### src/rtl/muller_c_sequencer.sv
// Drives one N-input Muller C-element through set/hold/clear/hold phases.
// It checks the acknowledge and hysteresis of each iteration and keeps the pass/fail counts.
module muller_c_sequencer #(
   parameter int N_IN        = 2,
   parameter int SYNC_STAGES = 2,
   parameter int TIMEOUT     = 15,
   parameter int HOLD_CYC    = 8,
   parameter int CNT_W       = 16
) (
   input  logic             clock,
   input  logic             reset,
   input  logic             start,
   input  logic             abort,
   input  logic [CNT_W-1:0] iter_cnt,
   output logic [N_IN-1:0]  c_in,
   input  logic             c_out,
   output logic             busy,
   output logic             done,
   output logic [CNT_W-1:0] pass_cnt,
   output logic [CNT_W-1:0] fail_cnt,
   output logic             timeout_seen,
   output logic             hold_err_seen,
   output logic [2:0]       state_o
);

   localparam logic [2:0] S_IDLE  = 3'd0;
   localparam logic [2:0] S_SET   = 3'd1;
   localparam logic [2:0] S_HOLD1 = 3'd2;
   localparam logic [2:0] S_CLR   = 3'd3;
   localparam logic [2:0] S_HOLD0 = 3'd4;
   localparam logic [2:0] S_DONE  = 3'd5;

   localparam int KW = (N_IN > 1) ? $clog2(N_IN) : 1;
   localparam int WW = $clog2(TIMEOUT + 1);
   localparam int HW = $clog2(HOLD_CYC + 1);

   logic [2:0]             state;
   logic [2:0]             nxt;
   logic [KW-1:0]          k;
   logic [KW-1:0]          k_nxt;
   logic [WW-1:0]          w;
   logic [HW-1:0]          h;
   logic [CNT_W-1:0]       iter_lat;
   logic [CNT_W-1:0]       iter_num;
   logic                   fail_bit;
   logic [SYNC_STAGES-1:0] sync;
   logic                   c_sync;
   logic                   sat;
   logic                   hold_end;
   logic                   last_iter;
   logic                   go;
   logic                   fail_now;

   assign c_sync  = sync[SYNC_STAGES-1];
   assign state_o = state;

   // Input pattern for a given phase and rotation index.
   function automatic logic [N_IN-1:0] drive(
      input logic [2:0]    s,
      input logic [KW-1:0] kk
   );
      logic [N_IN-1:0] one;
      one = N_IN'(1) << kk;
      case (s)
         S_SET:   return '1;
         S_HOLD1: return ~one;
         S_HOLD0: return one;
         default: return '0;
      endcase
   endfunction

   always_comb begin
      nxt       = state;
      k_nxt     = k;
      sat       = (w == WW'(TIMEOUT));
      hold_end  = (h == HW'(HOLD_CYC - 1));
      last_iter = ((iter_num + CNT_W'(1)) == iter_lat);
      go        = (state == S_IDLE) && start && !abort;
      fail_now  = fail_bit || c_sync;
      unique case (state)
         S_IDLE: begin
            if (go) begin
               nxt   = (iter_cnt == '0) ? S_DONE : S_SET;
               k_nxt = '0;
            end
         end
         S_SET: begin
            if (c_sync || sat) nxt = S_HOLD1;
         end
         S_HOLD1: begin
            if (hold_end) nxt = S_CLR;
         end
         S_CLR: begin
            if (!c_sync || sat) nxt = S_HOLD0;
         end
         S_HOLD0: begin
            if (hold_end) begin
               nxt   = last_iter ? S_DONE : S_SET;
               k_nxt = (k == KW'(N_IN - 1)) ? '0 : k + KW'(1);
            end
         end
         S_DONE: nxt = S_IDLE;
         default: nxt = S_IDLE;
      endcase
      if (abort && state != S_IDLE) begin
         nxt   = S_IDLE;
         k_nxt = k;
      end
   end

   always_ff @(posedge clock) begin
      if (reset) begin
         state         <= S_IDLE;
         c_in          <= '0;
         busy          <= 1'b0;
         done          <= 1'b0;
         pass_cnt      <= '0;
         fail_cnt      <= '0;
         timeout_seen  <= 1'b0;
         hold_err_seen <= 1'b0;
         k             <= '0;
         w             <= '0;
         h             <= '0;
         iter_lat      <= '0;
         iter_num      <= '0;
         fail_bit      <= 1'b0;
         sync          <= '0;
      end else begin
         sync[0] <= c_out;
         for (int i = 1; i < SYNC_STAGES; i++)
            sync[i] <= sync[i-1];

         state <= nxt;
         k     <= k_nxt;
         c_in  <= drive(nxt, k_nxt);
         busy  <= nxt inside {S_SET, S_HOLD1, S_CLR, S_HOLD0};
         done  <= (nxt == S_DONE);

         // Phase timers restart on every state change.
         if (nxt != state) begin
            w <= '0;
            h <= '0;
         end else begin
            if (!sat)      w <= w + WW'(1);
            if (!hold_end) h <= h + HW'(1);
         end

         if (go) begin
            pass_cnt      <= '0;
            fail_cnt      <= '0;
            timeout_seen  <= 1'b0;
            hold_err_seen <= 1'b0;
            iter_lat      <= iter_cnt;
            iter_num      <= '0;
            fail_bit      <= 1'b0;
         end

         // An aborted cycle leaves all scoring untouched.
         if (!abort) begin
            unique case (state)
               S_SET: begin
                  if (!c_sync && sat) begin
                     fail_bit     <= 1'b1;
                     timeout_seen <= 1'b1;
                  end
               end
               S_CLR: begin
                  if (c_sync && sat) begin
                     fail_bit     <= 1'b1;
                     timeout_seen <= 1'b1;
                  end
               end
               S_HOLD1: begin
                  if (!c_sync) begin
                     fail_bit      <= 1'b1;
                     hold_err_seen <= 1'b1;
                  end
               end
               S_HOLD0: begin
                  if (c_sync) begin
                     fail_bit      <= 1'b1;
                     hold_err_seen <= 1'b1;
                  end
                  if (hold_end) begin
                     if (fail_now) begin
                        if (fail_cnt != '1) fail_cnt <= fail_cnt + CNT_W'(1);
                     end else begin
                        if (pass_cnt != '1) pass_cnt <= pass_cnt + CNT_W'(1);
                     end
                     iter_num <= iter_num + CNT_W'(1);
                     fail_bit <= 1'b0;
                  end
               end
               default: ;
            endcase
         end
      end
   end

endmodule

### config.mk
export PLATFORM = asap7
export DESIGN_NAME = muller_c_sequencer
export DESIGN_NICKNAME = d
export VERILOG_FILES = /design/src/rtl/muller_c_sequencer.sv
export SDC_FILE = /design/constraint.sdc
export NUM_CORES = 1
export LEC_CHECK = 0
export BUFFER_PORTS_ARGS = -buffer_cell BUFx2_ASAP7_75t_R
export CORE_MARGIN = 0.75
export CORE_UTILIZATION = 25
export CORNER = BC
export DETAILED_ROUTE_END_ITERATION = 10
export GPL_ROUTABILITY_DRIVEN = 1
export GPL_TIMING_DRIVEN = 0
export PLACE_DENSITY = 0.55
export SETUP_SLACK_MARGIN = 10.0
export SYNTH_ARGS = -nofsm -noshare
export SYNTH_HDL_FRONTEND = slang
export SYNTH_SLANG_ARGS = --single-unit
### constraint.sdc
# times in ps, capacitances in fF
create_clock -name clock -period 430 [get_ports clock]
set_input_delay 43 -clock clock [delete_from_list [all_inputs] [get_ports clock]]
set_output_delay 43 -clock clock [all_outputs]
set_load 1 [all_outputs]
==> results of run 1 <==
[where the power goes]
part / internal (mW) / switching (mW) / total (mW)
Clock: 0.115 / 0.114 / 0.229
Sequential: 0.308 / 0.00842 / 0.317
Combinational: 0.0415 / 0.0380 / 0.0795
[path summary, 6_finish.rpt]
| kind | start | endpoint | slack, ps | cells past startpoint |
|---|---|---|---|---|
| worst max-delay path | iter_num[1]$_SDFF_PP0_ | h[2]$_SDFFE_PP0N_ | 61 | 10 |
| worst max register to register | iter_num[1]$_SDFF_PP0_ | h[2]$_SDFFE_PP0N_ | 61 | 10 |
| worst min-delay path | c_out | sync[0]$_SDFF_PP0_ | 5 | 2 |
| worst min register to register | sync[0]$_SDFF_PP0_ | sync[1]$_SDFF_PP0_ | 33 | 1 |
[Yosys cell counts (2+ instances only)]
master / count / area share (%)
NOR2x1: 28 / 3.5
OR2x2: 12 / 1.5
OAI21x1: 10 / 1.7
AND5x1: 2 / 0.34
AO21x1: 35 / 4.4
AND3x1: 26 / 3.3
OR4x1: 23 / 3.4
OR5x1: 8 / 1.3
AND2x2: 14 / 1.8
DFFHQNx1: 85 / 36
AO32x1: 3 / 0.50
XOR2x2: 10 / 2.3
BUFx6f: 2 / 0.42
OR3x1: 36 / 4.5
OA21x2: 17 / 2.5
OAI22x1: 3 / 0.63
NAND2x1: 51 / 6.4
BUFx2: 27 / 2.8
AOI211x1: 5 / 1.3
OA211x2: 36 / 6.0
OA33x2: 3 / 0.63
XNOR2x2: 25 / 5.8
AO221x1: 2 / 0.42
AOI21x1: 18 / 3.0
INVx1: 67 / 4.2
AOI22x1: 2 / 0.42
[per-layer routing]
metal  GRT usage (%)  vias to the layer above  part of all wire [%]
M7                 0                        -                     0
M6                 0                        0                     0
M5             1.506                        0                   2.3
M4             1.445                       42                   5.3
M3             10.88                      203                    45
M2             14.76                     2838                    47
M1                 -                     2063                     -
[stage by stage]
step | util, % | setup WS, ps | hold slack [ps] | instance area, um^2
after floorplan | - | 86.95 | 32.84 | 69.44
after global placement | 28.22 | 60.13 | 33.10 | 77.30
after detailed placement | 28.22 | 58.93 | 33.05 | 77.30
after CTS | 29.00 | 62.28 | 4.168 | 79.43
after global routing | 29.00 | 51.84 | 2.843 | 79.43
final | 29.00 | 61.05 | 5.376 | 79.43
[area by class of cell]
| class | count | area (um^2) | share of cell area (%) |
|---|---|---|---|
| Sequential cell | 85 | 24.79 | 31.20 |
| Inverter | 68 | 2.989 | 3.763 |
| Multi-Input combinational cell | 374 | 39.32 | 49.50 |
| Timing Repair Buffer | 59 | 4.301 | 5.415 |
| Clock buffer | 14 | 1.895 | 2.386 |
| Clock inverter | 2 | 0.2333 | 0.2937 |
| Tap cell | 122 | 3.558 | 4.479 |
| Buffer | 30 | 2.347 | 2.955 |
[flip-flops by register name (all words and copies together), names as in the netlist]
name,count
h,4
pass_cnt,16
done,1
fail_bit,1
fail_cnt,16
iter_lat,16
w,4
state_o,3
iter_num,16
busy,1
timeout_seen,1
c_in,2
hold_err_seen,1
k,1
sync,2
[cell families after synthesis]
group | synth area share [%]
flip-flops | 35.69
XOR/XNOR | 8.083
buffers and inverters | 7.684
AND/OR/NAND/NOR | 26.58
AO/OA/AOI/OAI | 21.96
==> results by group, run 1 <==
Clock network
  • Later-pin clock latency in the skew report: approximately 50 ps
  • Clock Sinks: 85
  • Longest Clk Path Bufs: 2
  • # H-tree levels: 3
  • Cts bufs inserted: 9
  • TritonCTS clock tree: done
  • Gates resized, CTS repair: 0
  • CTS clk-pin slew, worst paths: 20 ps
  • Hold_buf cts: 0
  • Clock Tree Root: BUFx4
  • Setup bufs post-CTS: 0

Drt
  • M4 WL: 83 um
  • M2 wire length: 734 um
  • WL M3: approximately 710 um
  • Post-DR wirelength/cell: a little over 2 um
  • Pre-antenna DRT Iters: 3
  • Final ANT Viol Nets: 0
  • Initial DRC Count: approximately 120
  • Post-detailed-routing wire length: 1561 um
  • Drt drc: 0
  • Via/cell ratio: between 6 and 7
  • Via count: 5146

Setup path
  • Worst setup EP type: register
  • WP data required: 472 ps
  • Crit-path slowest cell: DFFHQNx1
  • CP delay by family, top: simple AND/OR/NAND/NOR gates
  • Crit path DAT: 411 ps
  • Buffers and inverters on the worst path: 1
  • Crit path kind: reg -> reg
  • Most frequent CP cell: OR5x1
  • Crit path cell chain: OR5x1, BUFx6f, OR5x2, OR3x2, AO21x1, OR4x1, OR5x1, AO21x2, AOI211x1, AND3x1
  • Worst Path Max Fanout: 8
  • Crit path largest cell delay: about 54 ps
  • CP startpoint kind: register

Yosys
  • Ys async rst share: 0%
  • Synth Net Count: slightly below 600
  • Netlist cell types: 33
  • Cells after Synth: about 560
  • Seq cells post-synth: 85
  • Sequential cell area fraction in the yosys report: between 30% and 40%
  • YS warnings: 1
  • Post-Synthesis Cell Area: 69.45 um^2
  • Predominant post-synthesis flop cell: DFFHQNx1
  • Syn Area/Cell: roughly 0.12 um^2

Global routing
  • Total GRT Usage: a little under 6%
  • First-pass GRT wire length: approximately 2400 um
  • Vias in the first global route: between 4000 and 5000
  • Largest net degree at the start of global routing: 15
  • Gr ovfl total: 0

Cells and area
  • Layout area overhead: 14.38%
  • Commonest cells after routing, fill and taps aside: BUFx2, DFFHQNx1, INVx1, NAND2x1
  • # diodes: 0
  • Fill count: roughly 1300
  • Final layout net count: about 650
  • Non-filler instance count after layout: between 700 and 800
  • Most common cell after layout, fill and taps aside: BUFx2
  • Share of layout cells above drive strength 1: a little over a third

Floorplan
  • Core Area: 273.9 um^2
  • Die Width: ~18 um
  • Initial Util: 25.35%
  • Rows: between 60 and 70
  • Die Ht: approximately 18 um
  • # IOs: 62
  • Die area: approximately 330 um^2

STA
  • Minimum clock period after layout: 369.0 ps
  • Final setup viols: 0
  • Headroom to the max-slew limit: 73.90%
  • Final Hold Viols: 0
  • Clk_skew: about 3.8 ps
  • Max Fclk: between 2000 and 3000 MHz
  • RSZ-0062 raised after global routing: false
  • Worst-Margin Slew: about 84 ps
  • Final setup TNS: 0 ps
  • Slew Limit Fails: 0
  • Final period util: 85.80%

Hold path
  • Hold Path Class: in -> reg

Placement
  • Post-placement cell count: between 700 and 800
  • IO Port Bufs: 59
  • Dpl hpwl: around 1100 um
  • Placer Congestion: 0.5443

Flow run
  • Max cap viols: 0

Power
  • Lkg Pwr: between 50 and 60 nW
  • Maximum vdd drop: approximately 2400 uV
  • Tot Pwr: 0.6254 mW
  • Power per cell area: roughly 7900 nW/um^2

Run status
  • Status: completed
Note: power is estimated with default switching activity, not from simulation.
==> run 2: changes to the inputs <==
CTS_BUF_LIST = BUFx2_ASAP7_75t_R BUFx4_ASAP7_75t_R BUFx8_ASAP7_75t_R   (was default)
==> results by group, run 2 (same netlist as run 1, synthesis figures left out) <==
Run status
  • Status: completed

Cells and area
  • Share of layout cells above drive strength 1: 35.76% (unchanged)
  • Multi-input logic area: 39.32 um^2 (unchanged)
  • Most common cell after layout, fill and taps aside: BUFx2
  • # diodes: 0 (unchanged)
  • Post-Route Utilization: 28.85% (-0.15 points)
  • Register area: 24.79 um^2 (unchanged)
  • Commonest cells after routing, fill and taps aside: BUFx2, DFFHQNx1, INVx1, NAND2x1
  • Layout area overhead: 13.79%
  • Fill count: 1264 (-0.47%)
  • Final instance area: 79.02 um^2 (-0.51%)
  • Final layout net count: 648 (unchanged)
  • Non-filler instance count after layout: 754 (unchanged)

Hold path
  • Hold Path Class: in -> reg

Placement
  • IO Port Bufs: 59 (unchanged)
  • Placer Congestion: 0.5443 (unchanged)
  • Post-placement cell count: 738 (unchanged)
  • Dpl hpwl: 1149 um (unchanged)
  • Cell area after placement: 77.30 um^2 (unchanged)

Power
  • Part of the power in registers: 53.6% (+3.0 points)
  • Sw Ratio: 27.10% (+1.4 points)
  • P_int: 0.4302 mW (-7.4%)
  • Maximum vdd drop: 2177 uV (-10%)
  • Combinational power share: 13.4% (+0.7 points)
  • Power per cell area: 7469 nW/um^2 (-5.1%)
  • Lkg Pwr: 50.38 nW (-0.90%)
  • P_sw: 0.1600 mW (-0.45%)
  • Clock group share of total power: 32.9% (-3.8 points)

Setup path
  • FF-to-FF setup slack: 61 ps (about the same)
  • Crit path launch: iter_num[1]$_SDFF_PP0_
  • Worst Setup EP: h[2]$_SDFFE_PP0N_
  • RR Startpoint: iter_num[1]$_SDFF_PP0_
  • WP data required: 472 ps (about the same)
  • Crit path DAT: 410 ps (about the same)
  • Reg2Reg Capture Point: h[2]$_SDFFE_PP0N_
  • Worst setup EP type: register
  • Reg2reg path depth: 10 (unchanged)
  • Crit path kind: reg -> reg
  • Worst Path Max Fanout: 8 (unchanged)
  • CP startpoint kind: register

Drt
  • Pre-antenna DRT Iters: 3 (unchanged)
  • Final ANT Viol Nets: 0 (unchanged)
  • Via count: 5155 (+0.17%)
  • Post-DR wirelength/cell: 2.061 um (-0.45%)
  • Via/cell ratio: 6.837 (+0.17%)
  • Post-detailed-routing wire length: 1554 um (-0.45%)
  • Drt drc: 0 (unchanged)
  • Initial DRC Count: 121 (+2.5%)

STA
  • Headroom to the max-slew limit: 73.65% (-0.26 points)
  • Minimum clock period after layout: 368.5 ps (-0.4118 ps)
  • Max Fclk: 2713 MHz (+0.11%)
  • Slew Limit Fails: 0 (unchanged)
  • Worst-Margin Slew: 84.34 ps (+0.8201 ps)
  • Final Hold Viols: 0 (unchanged)
  • Clk_skew: 3.346 ps (-0.4186 ps)
  • Final setup viols: 0 (unchanged)
  • RSZ-0062 raised after global routing: false
  • Final setup TNS: 0 ps (unchanged)
  • Final period util: 85.71% (-0.096 points)

Floorplan
  • Core Area: 273.9 um^2 (unchanged)
  • # IOs: 62 (unchanged)
  • Die area: 330.0 um^2 (unchanged)
  • Rows: 61 (unchanged)
  • Die Ht: 18.17 um (unchanged)
  • Initial Util: 25.35% (unchanged)
  • Die Width: 18.17 um (unchanged)

Clock network
  • Clock Tree Root: BUFx4
  • Clock Sinks: 85 (unchanged)
  • Gates resized, CTS repair: 0 (unchanged)
  • TritonCTS clock tree: done
  • Cts bufs inserted: 9 (unchanged)
  • Longest Clk Path Bufs: 2 (unchanged)
  • # H-tree levels: 3 (unchanged)
  • CTS clk-pin slew, worst paths: 20 ps (about the same)
  • Later-pin clock latency in the skew report: 50 ps (about the same)
  • Hold_buf cts: 0 (unchanged)
  • Setup bufs post-CTS: 0 (unchanged)

Global routing
  • Vias in the first global route: 4733 (-0.084%)
  • Gr ovfl total: 0 (unchanged)
  • First-pass GRT wire length: 2418 um (unchanged)
  • Total GRT Usage: 5.834% (about the same)
  • Largest net degree at the start of global routing: 15 (unchanged)

Flow run
  • Max cap viols: 0 (unchanged)
-- run 2: cell types whose count changed in the layout (fill, tap and decap cells not counted), sizes merged --
cell | previous run | this run
INV | 70 | 72
BUF | 103 | 101
-- run 2: per-stage QoR --
stage | setup WS, ps | power (mW) | hold slack, ps
after floorplan | 86.95 | 0.3931 | 32.84
after global routing | 51.98 | 0.6083 | 2.299
final | 61.46 | 0.5903 | 4.878
after detailed placement | 58.93 | 0.4084 | 33.05
after CTS | 62.48 | 0.5944 | 3.985
after global placement | 60.13 | 0.4083 | 33.10
-- run 2: final cells by class --
| type | count | area share, % |
|---|---|---|
| Multi-Input combinational cell | 374 | 49.76 |
| Sequential cell | 85 | 31.37 |
| Timing Repair Buffer | 59 | 5.443 |
| Tap cell | 122 | 4.502 |
| Inverter | 68 | 3.782 |
| Buffer | 30 | 2.970 |
| Clock buffer | 12 | 1.697 |
| Clock inverter | 4 | 0.4797 |
-- run 2: metal layers --
metal / GRT usage, % / wire, um / vias to the layer above
M7: 0 / 0 / -
M6: 0 / 0 / 0
M5: 1.506 / 36 / 0
M4: 1.445 / 82 / 40
M3: 10.85 / 704 / 199
M2: 14.77 / 731 / 2853
M1: - / - / 2063
-- run 2: power by group through the flow --
stage                     clock [mW]  sequential (mW)  combinational (mW)
after floorplan                    0            0.328              0.0656
after global placement             0            0.329              0.0798
after detailed placement           0            0.329              0.0798
after CTS                      0.198            0.317              0.0800
after global routing           0.208            0.317              0.0834
final                          0.194            0.317              0.0794
-- run 2: worst min path at each step --
stage                             from  slack [ps]            endpoint  cells past startpoint
floorplan           sync[0]$_SDFF_PP0_          33  sync[1]$_SDFF_PP0_                      1
global placement    sync[0]$_SDFF_PP0_          33  sync[1]$_SDFF_PP0_                      1
global route                     c_out           2  sync[0]$_SDFF_PP0_                      2
detailed placement  sync[0]$_SDFF_PP0_          33  sync[1]$_SDFF_PP0_                      1
finish                           c_out           5  sync[0]$_SDFF_PP0_                      2
CTS                              c_out           4  sync[0]$_SDFF_PP0_                      2
-- run 2: critical path, stage by stage, from the launching register on --
cell      delay, ps
DFFHQNx1         53
OR5x1            37
BUFx6f           17
OR5x2            47
OR3x2            32
AO21x1           18
OR4x1            26
OR5x1            41
AO21x2           26
AOI211x1         33
AND3x1           26
==> run 3: changes to the inputs <==
BUFFER_PORTS_ARGS = -buffer_cell BUFx3_ASAP7_75t_R   (was -buffer_cell BUFx2_ASAP7_75t_R)
PLACE_DENSITY = 0.4   (was 0.55)
==> results by group, run 3 (same netlist as run 1, synthesis figures left out) <==
Run status
  • Status: completed

Clock network
  • Clock Tree Root: BUFx4
  • Hold_buf cts: 0 (unchanged)
  • Setup bufs post-CTS: 0 (unchanged)
  • Cts bufs inserted: 9 (unchanged)
  • Later-pin clock latency in the skew report: 50 ps (about the same)
  • CTS clk-pin slew, worst paths: 20 ps (about the same)
  • Clock Sinks: 85 (unchanged)
  • Gates resized, CTS repair: 0 (unchanged)
  • # H-tree levels: 3 (unchanged)
  • Longest Clk Path Bufs: 2 (unchanged)
  • TritonCTS clock tree: done

Setup path
  • Crit path DAT: 415 ps (+4 ps)
  • Crit path kind: reg -> reg
  • FF-to-FF setup slack: 58 ps (-3 ps)
  • CP startpoint kind: register
  • WP data required: 473 ps (about the same)
  • Crit path launch: iter_num[1]$_SDFF_PP0_
  • Worst setup EP type: register
  • Worst Setup EP: w[2]$_SDFFE_PP0N_
  • Reg2reg path depth: 10 (unchanged)
  • RR Startpoint: iter_num[1]$_SDFF_PP0_
  • Worst Path Max Fanout: 8 (unchanged)
  • Reg2Reg Capture Point: w[2]$_SDFFE_PP0N_

Cells and area
  • Commonest cells after routing, fill and taps aside: DFFHQNx1, INVx1, BUFx3, NAND2x1
  • Layout area overhead: 14.67%
  • Final layout net count: 649 (+0.15%)
  • Fill count: 1282 (+1.4%)
  • # diodes: 0 (unchanged)
  • Most common cell after layout, fill and taps aside: DFFHQNx1
  • Share of layout cells above drive strength 1: 35.66% (-0.10 points)

Power
  • Lkg Pwr: 51.92 nW (+3.1%)
  • Clock group share of total power: 30.3% (-2.6 points)
  • Sw Ratio: 27.15% (+0.052 points)
  • Part of the power in registers: 55.2% (+1.6 points)
  • P_int: 0.4176 mW (-2.9%)
  • Maximum vdd drop: 1781 uV (-18%)
  • Power per cell area: 7199 nW/um^2 (-3.6%)
  • P_sw: 0.1557 mW (-2.7%)
  • Combinational power share: 14.4% (+1.0 points)

STA
  • Clk_skew: 4.420 ps (+1.075 ps)
  • Final period util: 86.50% (+0.79 points)
  • Slew Limit Fails: 0 (unchanged)
  • Worst-Margin Slew: 84.54 ps (+0.2057 ps)
  • Final setup viols: 0 (unchanged)
  • Final setup TNS: 0 ps (unchanged)
  • Max Fclk: 2689 MHz (-0.92%)
  • RSZ-0062 raised after global routing: false
  • Minimum clock period after layout: 372.0 ps (+3.412 ps)
  • Final worst setup slack: 58.05 ps (-3.412 ps)
  • Final Hold Viols: 0 (unchanged)
  • Headroom to the max-slew limit: 73.58% (about the same)

Flow run
  • Max cap viols: 0 (unchanged)

Floorplan
  • Die area: 330.0 um^2 (unchanged)
  • # IOs: 62 (unchanged)
  • Initial Util: 25.35% (unchanged)
  • Rows: 61 (unchanged)
  • Core Area: 273.9 um^2 (unchanged)
  • Die Width: 18.17 um (unchanged)
  • Die Ht: 18.17 um (unchanged)

Global routing
  • Total GRT Usage: 6.373% (+0.54 points)
  • Largest net degree at the start of global routing: 14 (-1)
  • First-pass GRT wire length: 2596 um (+7.4%)
  • Gr ovfl total: 0 (unchanged)
  • Vias in the first global route: 4779 (+0.97%)

Placement
  • Setup WS pre-CTS: 54.56 ps (-4.375 ps)
  • Dpl hpwl: 1258 um (+9.5%)
  • IO Port Bufs: 59 (unchanged)
  • Placer Congestion: 0.5451 (+0.15%)

Drt
  • Post-DR wirelength/cell: 2.260 um (+9.7%)
  • Initial DRC Count: 110 (-9.1%)
  • Final ANT Viol Nets: 0 (unchanged)
  • Via/cell ratio: 7.012 (+2.6%)
  • Pre-antenna DRT Iters: 4 (+1)
  • Drt drc: 0 (unchanged)
  • Post-detailed-routing wire length: 1702 um (+9.5%)
  • Via count: 5280 (+2.4%)

Hold path
  • Hold Path Class: in -> reg
## run 3: layer usage
layer	track usage (%)	up-vias	wire [um]
M1	-	2063	-
M2	15.96	2968	786
M3	11.71	203	774
M4	1.457	46	92
M5	2.146	0	49
M6	0	0	0
M7	0	-	0
## run 3: cell type report
type | count | area (um^2) | area share [%]
Inverter | 68 | 2.989 | 3.753
Clock inverter | 4 | 0.3062 | 0.3845
Clock buffer | 10 | 1.094 | 1.373
Sequential cell | 85 | 24.79 | 31.12
Timing Repair Buffer | 60 | 5.234 | 6.573
Buffer | 30 | 2.347 | 2.948
Multi-Input combinational cell | 374 | 39.32 | 49.38
Tap cell | 122 | 3.558 | 4.467
## run 3: power by group through the flow
| stage | Combinational (mW) | Sequential [mW] | Clock [mW] |
|---|---|---|---|
| after floorplan | 0.0656 | 0.328 | 0 |
| after global placement | 0.0828 | 0.329 | 0 |
| after detailed placement | 0.0829 | 0.329 | 0 |
| after CTS | 0.0832 | 0.317 | 0.177 |
| after global routing | 0.0869 | 0.317 | 0.186 |
| final | 0.0827 | 0.317 | 0.174 |
## run 3: how the worst min path moves through the flow
stage	start	endpoint	slack, ps	cells after the start
finish	iter_cnt[15]	iter_lat[15]$_SDFFE_PP0P_	12	2
global route	iter_cnt[2]	iter_lat[2]$_SDFFE_PP0P_	8	2
CTS	c_out	sync[0]$_SDFF_PP0_	0.2	2
detailed placement	sync[0]$_SDFF_PP0_	sync[1]$_SDFF_PP0_	34	1
global placement	sync[0]$_SDFF_PP0_	sync[1]$_SDFF_PP0_	33	1
floorplan	sync[0]$_SDFF_PP0_	sync[1]$_SDFF_PP0_	33	1
## run 3: metrics by stage
stage	utilization, %	total power [mW]	hold WS [ps]	std cells	instance area, um^2
after global placement	28.53	0.4113	33.38	738	78.16
after global routing	29.07	0.5905	8.002	753	79.64
after floorplan	-	0.3931	32.84	557	69.44
after detailed placement	28.53	0.4115	33.68	738	78.16
final	29.07	0.5733	11.53	753	79.64
after CTS	29.05	0.5775	0.1857	752	79.56
## run 3: worst max-delay path, stage by stage (launching register included)
cell      delay [ps]
DFFHQNx1          53
OR5x1             37
BUFx6f            17
OR5x2             48
OR3x2             33
AO21x1            20
OR4x1             28
OR5x1             41
AO21x2            26
AOI211x1          32
AND3x1            26
